$ cat src/rtl/spec_pair_judge_pkg.sv
// Shared types and constants for the speculative pair judge.
// State encoding, conflict_cause bit positions and default serial mask.
package spec_pair_pkg;

   typedef enum logic {
      IDLE = 1'b0,
      HOLD = 1'b1
   } state_e;

   localparam int CAUSE_RES = 0;
   localparam int CAUSE_SER = 1;
   localparam int CAUSE_DEP = 2;

   localparam logic [31:0] DEF_SERIAL_MASK = 32'h0000_0FE0;

endpackage

$ cat src/rtl/spec_pair_judge_hazard.sv
// Combinational hazard judge for a normal/speculative issue pair.
// SPEC_PAIR_WAW_CHECK_EN adds dest==dest to the dependency check.
module spec_pair_hazard
   import spec_pair_pkg::*;
#(
   parameter int                 UCODE_W     = 32,
   parameter int                 INSTR_W     = 32,
   parameter int                 REG_W       = 8,
   parameter logic [UCODE_W-1:0] SERIAL_MASK = DEF_SERIAL_MASK
) (
   input  logic [UCODE_W-1:0] micro_code_normal,
   input  logic [UCODE_W-1:0] micro_code_speculative,
   input  logic [INSTR_W-1:0] instruction_normal,
   input  logic [INSTR_W-1:0] instruction_speculative,
   output logic               resource,
   output logic               serial,
   output logic               dep
);

   logic [REG_W-1:0] n_dest;
   logic [REG_W-1:0] s_src1;
   logic [REG_W-1:0] s_src2;
   logic             waw;
   logic             unused_instr;

   assign n_dest = instruction_normal[REG_W-1:0];
   assign s_src2 = instruction_speculative[2*REG_W-1:REG_W];
   assign s_src1 = instruction_speculative[3*REG_W-1:2*REG_W];

   // Upper instruction bits carry no register fields.
   assign unused_instr = ^{instruction_normal, instruction_speculative};

`ifdef SPEC_PAIR_WAW_CHECK_EN
   logic [REG_W-1:0] s_dest;
   assign s_dest = instruction_speculative[REG_W-1:0];
   assign waw    = (s_dest == n_dest);
`else
   assign waw    = 1'b0;
`endif

   // Resource overlap, serializing ops and RAW (optionally WAW) hazards.
   always_comb begin
      resource = |(micro_code_normal & micro_code_speculative);
      serial   = |(micro_code_normal & SERIAL_MASK);
      dep      = (s_src1 == n_dest) || (s_src2 == n_dest) || waw;
   end

endmodule

$ cat src/rtl/spec_pair_judge.sv
// Dual-issue pair judge: registered verdict with one-deep skid and a
// multi-cycle HOLD tracker. Optional SPEC_PAIR_WAW_CHECK_EN (see hazard).
module spec_pair_judge
   import spec_pair_pkg::*;
#(
   parameter int                 UCODE_W     = 32,
   parameter int                 INSTR_W     = 32,
   parameter int                 REG_W       = 8,
   parameter logic [UCODE_W-1:0] SERIAL_MASK = DEF_SERIAL_MASK,
   parameter int                 CNT_W       = 3
) (
   input  logic               clk,
   input  logic               rst,
   input  logic               in_valid,
   output logic               in_ready,
   input  logic [UCODE_W-1:0] micro_code_normal,
   input  logic [UCODE_W-1:0] micro_code_speculative,
   input  logic [INSTR_W-1:0] instruction_normal,
   input  logic [INSTR_W-1:0] instruction_speculative,
   input  logic [CNT_W-1:0]   micro_instruction_cnt_speculative,
   output logic               out_valid,
   input  logic               out_ready,
   output logic               pair_ok,
   output logic [2:0]         conflict_cause,
   output logic               busy
);

   state_e           state_q, state_d;
   logic [CNT_W-1:0] hold_cnt_q, hold_cnt_d;
   logic             out_valid_q, out_valid_d;
   logic             pair_ok_q, pair_ok_d;
   logic [2:0]       cause_q, cause_d;

   logic             resource;
   logic             serial;
   logic             dep;
   logic             accept;
   logic             judge_ok;

   spec_pair_hazard #(
      .UCODE_W     (UCODE_W),
      .INSTR_W     (INSTR_W),
      .REG_W       (REG_W),
      .SERIAL_MASK (SERIAL_MASK)
   ) u_hazard (
      .micro_code_normal       (micro_code_normal),
      .micro_code_speculative  (micro_code_speculative),
      .instruction_normal      (instruction_normal),
      .instruction_speculative (instruction_speculative),
      .resource                (resource),
      .serial                  (serial),
      .dep                     (dep)
   );

   assign in_ready = !out_valid_q || out_ready;
   assign accept   = in_valid && in_ready;

   // A pair in HOLD (including the final HOLD cycle) is never dual-issued.
   assign judge_ok = (state_q == IDLE) && !resource && !serial && !dep;

   // Next-state for the HOLD tracker and the verdict register.
   always_comb begin
      state_d     = state_q;
      hold_cnt_d  = hold_cnt_q;
      out_valid_d = out_valid_q;
      pair_ok_d   = pair_ok_q;
      cause_d     = cause_q;

      unique case (state_q)
         IDLE: begin
            if (accept && judge_ok &&
                (micro_instruction_cnt_speculative != '0)) begin
               state_d    = HOLD;
               hold_cnt_d = micro_instruction_cnt_speculative;
            end
         end
         HOLD: begin
            if (hold_cnt_q != '0) begin
               hold_cnt_d = hold_cnt_q - 1'b1;
            end
            if (hold_cnt_q <= CNT_W'(1)) begin
               state_d = IDLE;
            end
         end
         default: state_d = IDLE;
      endcase

      if (accept) begin
         out_valid_d = 1'b1;
         pair_ok_d   = judge_ok;
         cause_d     = 3'b000;
         if (state_q == IDLE) begin
            cause_d[CAUSE_RES] = resource;
            cause_d[CAUSE_SER] = serial;
            cause_d[CAUSE_DEP] = dep;
         end
      end else if (out_ready) begin
         out_valid_d = 1'b0;
      end
   end

   // State and verdict registers; reset drops any pending work.
   always_ff @(posedge clk or posedge rst) begin
      if (rst) begin
         state_q     <= IDLE;
         hold_cnt_q  <= '0;
         out_valid_q <= 1'b0;
         pair_ok_q   <= 1'b0;
         cause_q     <= 3'b000;
      end else begin
         state_q     <= state_d;
         hold_cnt_q  <= hold_cnt_d;
         out_valid_q <= out_valid_d;
         pair_ok_q   <= pair_ok_d;
         cause_q     <= cause_d;
      end
   end

   assign out_valid      = out_valid_q;
   assign pair_ok        = pair_ok_q;
   assign conflict_cause = cause_q;
   assign busy           = (state_q == HOLD);

endmodule

$ cat config.mk
export PLATFORM = ihp-sg13g2
export DESIGN_NAME = spec_pair_judge
export DESIGN_NICKNAME = d
export VERILOG_FILES = /design/src/rtl/spec_pair_judge_pkg.sv /design/src/rtl/spec_pair_judge_hazard.sv /design/src/rtl/spec_pair_judge.sv
export SDC_FILE = /design/constraint.sdc
export NUM_CORES = 1
export LEC_CHECK = 0
export ABC_AREA = 1
export BUFFER_PORTS_ARGS = -buffer_cell sg13g2_buf_2
export CAP_MARGIN = 0
export CORE_UTILIZATION = 25
export CTS_CLUSTER_DIAMETER = 30
export CTS_CLUSTER_SIZE = 8
export DETAILED_ROUTE_END_ITERATION = 12
export GPL_ROUTABILITY_DRIVEN = 1
export GPL_TIMING_DRIVEN = 0
export SYNTH_ARGS = -nofsm -noshare
export SYNTH_HDL_FRONTEND = slang
export SYNTH_SLANG_ARGS = --single-unit
$ cat constraint.sdc
create_clock -name clk -period 0.81 [get_ports clk]
set_input_delay 0 -clock clk [delete_from_list [all_inputs] [get_ports clk]]
set_output_delay 0 -clock clk [all_outputs]
set_load 0.05 [all_outputs]
# Word level (Yosys, flattened, before mapping)
# Index checks and enable logic that the tools add are counted.
[classes]
add_sub_neg = 1
multipliers = 0
div_mod_pow = 0
magnitude_cmp = 1
n_eq_ne = 4
shifts = 0
mux = 9
n_bitwise = 2
n_reduce_logical = 18
[op_table]
columns = ["operator", "n"]
rows = [
  ["$and 32x32->32", 1],
  ["$reduce_or 32->1", 1],
  ["$eq 8x8->1", 2],
  ["$mux 3", 3],
  ["$reduce_or 7->1", 1],
  ["$logic_and 1x1->1", 6],
  ["$pmux 3 s2", 1],
  ["$reduce_bool 3->1", 2],
  ["$logic_not 1->1", 4],
  ["$mux 1", 4],
  ["$le 3x1->1 const B", 1],
  ["$sub 3x1->3 const B", 1],
  ["$logic_or 1x1->1", 2],
  ["$ne 2x1->1 const B", 1],
  ["$ne 2x2->1 const B", 1],
  ["$pmux 1 s2", 1],
  ["$reduce_and 2->1", 1],
  ["$reduce_bool 2->1", 1],
  ["$not 1->1", 1],
]
[word_totals]
reg_bits = 9
latch_bits = 0
mem_bits_rw = 0
romBits = 0
output_inout_bits = 7
wordCells = 40
memories = 0

# Longest topological paths before layout
# Gate-level depths: netlist (run 1).
[depth]
ltp_word = 10
ltp_mapped = 11
ltp_nobuf = 11

# Hierarchy
# From an unflattened synthesis (run 1), not the netlist that was laid out.
[unflattened]
hier_cells = 162
hier_area_um2 = 1734.6
[modules_own_cells]
columns = ["module", "instances", "cells_each", "area_each_um2"]
rows = [
  ["spec_pair_hazard", 1, 104, 881.8],
  ["spec_pair_judge", 1, 58, 852.8],
]

# Worst setup path before layout (run 1)
# OpenSTA, ideal clock, no wires.
[synth_path]
path_kind = "register to register"
from = "register out_valid_q (netlist: out_valid)"
to = "register hold_cnt_q[1]"
setup_ns = 0.120
arrival_time_ns = 1.094
required_time_ns = 0.690
slack_ns = -0.403
path_stages_with_launch = 8
path_buffers = 0
cell_sequence = "dfrbpq_1 -> nand2b_1 -> nand2_1 -> nor2_1 -> nand3_1 -> nand2_2 -> nand2_1 -> nand2_1"
[synth_via]
elab_chain_cells = 7
[synth_lines]
columns = ["item", "line_no", "source"]
rows = [
  ["from (decl)", "spec_pair_judge.sv:30", "logic out_valid_q, out_valid_d;"],
  ["from (signal assigned)", "spec_pair_judge.sv:113", "out_valid_q <= out_valid_d;"],
  ["$logic_not 1->1", "spec_pair_judge.sv:55", "assign in_ready = !out_valid_q || out_ready;"],
  ["$logic_or 1x1->1", "spec_pair_judge.sv:55", ""],
  ["net in_ready", "spec_pair_judge.sv:15", "output logic in_ready,"],
  ["$logic_and 1x1->1", "spec_pair_judge.sv:56", "assign accept = in_valid && in_ready;"],
  ["$logic_and 1x1->1 (2 in a row)", "spec_pair_judge.sv:71", "if (accept && judge_ok &&"],
  ["$ne 2x2->1 (no source line)", "-", ""],
  ["$reduce_and 2->1 (no source line)", "-", ""],
  ["to (signal assigned)", "spec_pair_judge.sv:112", "hold_cnt_q <= hold_cnt_d;"],
  ["to (decl)", "spec_pair_judge.sv:29", "logic [CNT_W-1:0] hold_cnt_q, hold_cnt_d;"],
]
# The timed path passes the listed nets, and every way through them passes these cells.
# A chain may end at the register's enable or synchronous reset.

# Final worst setup path (run 1)
[layout_path]
from = "register out_valid_q (netlist: out_valid)"
to = "register hold_cnt_q[1]"
[layout_via]
elab_chain_cells = 7
[layout_lines]
columns = ["item", "line_no"]
rows = [
  ["$logic_not 1->1", "spec_pair_judge.sv:55"],
  ["$logic_or 1x1->1", "spec_pair_judge.sv:55"],
  ["$logic_and 1x1->1", "spec_pair_judge.sv:56"],
  ["$logic_and 1x1->1 (2 in a row)", "spec_pair_judge.sv:71"],
  ["$ne 2x2->1 (no source line)", "-"],
  ["$reduce_and 2->1 (no source line)", "-"],
]
# No other way between the ends.

==> out/metrics.cfg, run 1 <==
[placement]
dp_hpwl_um=4880
place_congestion=0.567
port_buffers=101

[cells_and_area]
area_delta_synth_final_pct=61.5
drive_gt1_frac=0.517
multiInputGateArea_mm2=0.00124
fin_nets=405
fillers=452
diodes=0
final_common_cell=buf_2
seqCellArea_um2=446
layout_common_cells=buf_2, nand2_1, nand2_2

[worst_setup_path]
start_kind=register
ff2ff_path_depth=8
crit_end=hold_cnt_q[1]
r2r-start=out_valid
endpoint_kind=register
max_stage_delay_ns=0.19
worst_r2r_endpoint=hold_cnt_q[1]
arrival_ns=0.86
path_cells=nand2b_2, nand2_2, nor2_2, nand3_1, buf_4, nand2_2, nand2_1, nand2_1
crit_type=reg -> reg
crit_required_ns=0.86
crit_start=out_valid
cpMaxStageDelayCell=dfrbpq_2
path_max_fanout=5
r2r_setup_slack_ns=0.003

[floorplan]
tap_cells=0
rows=21
die-area_mm2=0.0140
die_h_um=118
io_pins=142
fp.dieW_um=118
initial_core_util=0.264
coreArea_mm2=0.00655

[power_and_ir_drop]
p_leak_nw=246
finalPower_mw=1.24
ir_drop_mv=4.75
p_per_area_mw_per_mm2=445

[clock_tree]
cts.sinks=9
ctsHoldBuffers=0
clock_latency_ns=0.17
clk_pin_slew_ns=0.04
cts_buffers=3
cts_tree=done
htreeDepth=1
cts-root-buf=buf_4
cts.path.max_buffers=2

[outcome]
status=finished clean

[synth]
synthCells=155
yosysSeqAreaShare=0.255
synth_top_cell_area_share=0.255
syn_nets=290
synth.avg_cell_area_um2=11.2
post-synth-top-area-cell=dfrbpq_1
synth_comb_area_leader=simple AND/OR/NAND/NOR gates
synth-seq-cells=9
yosys.area_share.simple=0.528
syn_area_mm2=0.00173
netlist_top_cells_area=dfrbpq_1, nand2_1, nand2_2, nor2_1, xor2_1
muxShareOfSynthArea=0
synth_xor_xnor_area_share=0.117
synthDistinctLibCells=17
synth_compound_area_frac=0.0586
synth_warnings=1

[timing]
drv_fanout=0
min_period_over_period=0.997
tightest_slew_ns=0.233
maxSlewViolCount=0
worst_hold_slack_ns=0.0446
fmax_mhz=1240
relSlewSlack=0.907
rsz0062_at_grt=yes
finalSetupViolations=0
hold_violations=0
period_needed_ns=0.807
skew_ns=0.00308

[detailed_routing]
drt_pass1_iterations=4
wl_metal3_um=2280
route.vias.total=1210
drt-total-wl_um=5510
drc=0
metal2_length_um=3170
detail-route-antenna-nets=0
drtIter0Drc=25
metal4WireLength_um=57
viasPerCell=4.50
wire_per_inst_um=20.5

[grt]
grt_pass1_wl_um=7930
grtUsageTotal=0.0510
grt-ovfl-total=0
first_global_vias=1216
antenna_found_initial=0
grt_max_degree=9

[hold_path]
min_path_type=in -> async

[job]
timing.max_cap.violations=0

critical path: cells and delay by family, from the launching register on:
family / cells / cell delay (ns)
buffers and inverters: 1 / 0.10
flip-flops: 1 / 0.19
AND/OR/NAND/NOR: 7 / 0.40
state kept, by name (all words and copies together) (netlist names):
signal	count
busy	1
conflict_cause	3
hold_cnt_q	3
out_valid	1
pair_ok	1
how the worst min path moves through the flow:
stage,start,endpoint,slack (ns),cells after the start
after detailed placement,in_valid,out_valid,0.21,3
final,rst,out_valid,0.04,2
after floorplan,in_valid,out_valid,0.12,2
after global routing,rst,out_valid,0.05,2
after CTS,rst,out_valid,0.04,2
after global placement,in_valid,out_valid,0.21,3
Yosys cell counts:
master	number
nand2_1	52
nor2_1	20
nand2_2	18
inv_1	13
xor2_1	10
dfrbpq_1	9
nand3_1	8
o21ai_1	5
a22oi_1	4
nor2_2	4
xnor2_1	4
nor2b_1	2
nor3_1	2
a21o_1	1
nand2b_1	1
nor2b_2	1
nor4_2	1
routing by layer:
layer / track usage / vias up / share of wire
Metal5: 0 / - / 0
Metal3: 0.0771 / 6 / 0.41
Metal1: - / 715 / -
Metal4: 0 / 0 / 0.010
Metal2: 0.134 / 489 / 0.58
cell families after synthesis:
logic type	Yosys count
AOI/OAI and AO/OA	10
xor gates and xnor gates	14
buffers and inverters	13
DFF	9
and+or+nand+nor	109
where the power goes:
| part | switching, mW | internal [mW] |
|---|---|---|
| Combinational | 0.173 | 0.202 |
| Sequential | 0.00533 | 0.618 |
| Clock | 0.106 | 0.139 |
layout make-up:
class,instances,area share
clock buffer,3,0.0156
clock inverter,1,0.00195
inverter,13,0.0260
multi-input combinational,133,0.442
sequential,9,0.160
timing repair buffer,110,0.355
what timing repair did:
action | in CTS | in global routing
endpoints found under the hold margin | 0 | 0
setup buffers | 5 | 3
endpoints found under the setup margin | 5 | 5
pin swaps | 2 | 4
gates resized for setup | 1 | 4
through the flow:
stage / util / instance area, um2 / std cells / setup slack [ns] / setup TNS [ns]
floorplan: - / 1740 / 155 / -0.249 / -1.66
global placement: 0.405 / 2660 / 256 / -0.174 / -0.600
detailed placement: 0.406 / 2660 / 257 / -0.183 / -0.616
CTS: 0.421 / 2760 / 266 / -0.00339 / -0.00437
global route: 0.427 / 2800 / 269 / -0.0359 / -0.106
finish: 0.427 / 2800 / 269 / 0.00282 / 0
(Power assumes the default switching activity.)
==> run 2: changes to the inputs <==
Settings changed: PLACE_DENSITY_LB_ADDON from default to 0.25.
==> out/metrics.cfg, run 2 (same netlist as run 1, synthesis figures left out) <==
[power_and_ir_drop]
p_sw_uw=277  ; -2.3%
power_frac_clock=0.188  ; -0.009
ir_drop_mv=2.23  ; -53%
p_leak_nw=242  ; -1.5%
p_per_area_mw_per_mm2=435  ; -2.2%
p_int_uw=965  ; +0.59%
sw_frac_of_total=0.223  ; -0.00516
pwr-share-comb=0.310  ; +0.009
power_frac_seq=0.502  ; about the same

[worst_setup_path]
crit_required_ns=0.87  ; about the same
start_kind=register
path_cells=o21ai_1, nand2_1, inv_2, nand2_2, nand2_2, nand2_2
max_stage_delay_ns=0.21  ; +0.02 ns
arrival_ns=0.87  ; about the same
cp_common_cell=nand2_2
endpoint_kind=register
cp_top_family=simple AND/OR/NAND/NOR gates
cp_num_buf_inv=1  ; unchanged
path_max_fanout=5  ; unchanged
crit_type=reg -> reg
cpMaxStageDelayCell=dfrbpq_1

[clock_tree]
cts_buffers=3  ; unchanged
ctsHoldBuffers=0  ; unchanged
clk_pin_slew_ns=0.04  ; about the same
clock_latency_ns=0.17  ; about the same
cts-root-buf=buf_4
cts.path.max_buffers=2  ; unchanged
htreeDepth=1  ; unchanged
cts_tree=done
cts.sinks=9  ; unchanged

[floorplan]
rows=21  ; unchanged
initial_core_util=0.264  ; unchanged
coreArea_mm2=0.00655  ; unchanged
die-area_mm2=0.0140  ; unchanged
tap_cells=0  ; unchanged
die_h_um=118  ; unchanged
io_pins=142  ; unchanged
fp.dieW_um=118  ; unchanged

[placement]
pre_cts_ws_ns=-0.203  ; -0.0201 ns
port_buffers=101  ; unchanged
dp_hpwl_um=4930  ; +1.2%
place_congestion=0.563  ; -0.58%

[job]
timing.max_cap.violations=0  ; unchanged

[grt]
first_global_vias=1308  ; +7.6%
grt_pass1_wl_um=8060  ; +1.6%
grt-ovfl-total=0  ; unchanged
grtUsageTotal=0.0516  ; +0.000587
antenna_found_initial=0  ; unchanged
grt_max_degree=9  ; unchanged

[detailed_routing]
drt-total-wl_um=5490  ; -0.44%
route.vias.total=1239  ; +2.4%
drt_pass1_iterations=4  ; unchanged
metal4WireLength_um=37  ; -35%
metal2_length_um=3090  ; -2.4%
wl_metal3_um=2360  ; +3.2%
drtIter0Drc=20  ; -20%
drc=0  ; unchanged
wire_per_inst_um=20.0  ; -2.6%
detail-route-antenna-nets=0  ; unchanged
viasPerCell=4.51  ; +0.16%

[timing]
hold_violations=0  ; unchanged
relSlewSlack=0.916  ; +0.00910
skew_ns=0.00234  ; -0.000747 ns
fmax_mhz=1230  ; -0.68%
drv_fanout=0  ; unchanged
min_period_over_period=1.00  ; +0.00687
tightest_slew_ns=0.211  ; -0.0228 ns
finalSetupViolations=1  ; +1
worst_hold_slack_ns=0.0446  ; +0.0000246 ns
rsz0062_at_grt=yes
maxSlewViolCount=0  ; unchanged
setup_slack_ns=-0.00274  ; -0.00556 ns
period_needed_ns=0.813  ; +0.00556 ns

[cells_and_area]
layout_common_cells=buf_2, nand2_1, nand2_2
final_util=0.436  ; +0.00941
fin_nets=411  ; +1.5%
diodes=0  ; unchanged
area_delta_synth_final_pct=65.1
final_common_cell=buf_2
drive_gt1_frac=0.520  ; +0.00327

[outcome]
violations=setup timing
status=finished with violations

[hold_path]
min_path_type=in -> async

## run 2: worst register-to-register path: stages, from the launching register on
cell and delay (ns):
dfrbpq_1 0.21, o21ai_1 0.14, nand2_1 0.11, inv_2 0.07, nand2_2 0.09, nand2_2 0.05, nand2_2 0.04
## run 2: metal layers
layer	global-route usage	vias to the layer above	part of all wire
Metal1	-	728	-
Metal2	0.128	507	0.56
Metal3	0.0843	4	0.43
Metal4	0	0	0.0067
Metal5	0	-	0
## run 2: power groups by stage
stage	clock network, mW	logic, mW	registers, mW
4_1_cts	0.239	0.377	0.624
3_3_place_gp	0	0.365	0.629
2_1_floorplan	0	0.134	0.660
3_5_place_dp	0	0.370	0.630
5_1_grt	0.267	0.425	0.625
6_report	0.234	0.385	0.623
## run 2: repair_timing
action	4_1_cts	5_1_grt
resized for setup	1	10
hold endpoints to repair	0	0
pin swaps	2	7
setup endpoints to repair	4	5
setup buffers	8	6
## run 2: layout make-up
type                       count  area (um2)
timing repair buffer         116        1030
inverter                      13        72.6
clock buffer                   3        43.5
fill                         453        3700
sequential                     9         445
multi-input combinational    133        1260
clock inverter                 1        5.44
## run 2: path summary, 6_finish.rpt
check                                                     start                end  slack (ns)  depth (start not counted)
setup / recovery                                  hold_cnt_q[1]      hold_cnt_q[0]      -0.003                          6
hold / removal                                              rst            pair_ok        0.04                          2
setup reg to reg                                  hold_cnt_q[1]      hold_cnt_q[0]      -0.003                          6
hold reg to reg                               conflict_cause[1]  conflict_cause[1]        0.30                          2
max in group asynchronous                                   rst          out_valid        0.49                          3
min in group clk           micro_instruction_cnt_speculative[0]      hold_cnt_q[0]        0.11                          5
## run 2: through the flow
| step | std cells | TNS [ns] | power, mW | instance area, um2 |
|---|---|---|---|---|
| 6_report | 275 | -0.00274 | 1.24 | 2860 |
| 5_1_grt | 275 | -0.203 | 1.32 | 2860 |
| 4_1_cts | 269 | 0 | 1.24 | 2780 |
| 3_5_place_dp | 257 | -0.695 | 1.00 | 2660 |
| 3_3_place_gp | 256 | -0.702 | 0.995 | 2660 |
| 2_1_floorplan | 155 | -1.66 | 0.795 | 1740 |
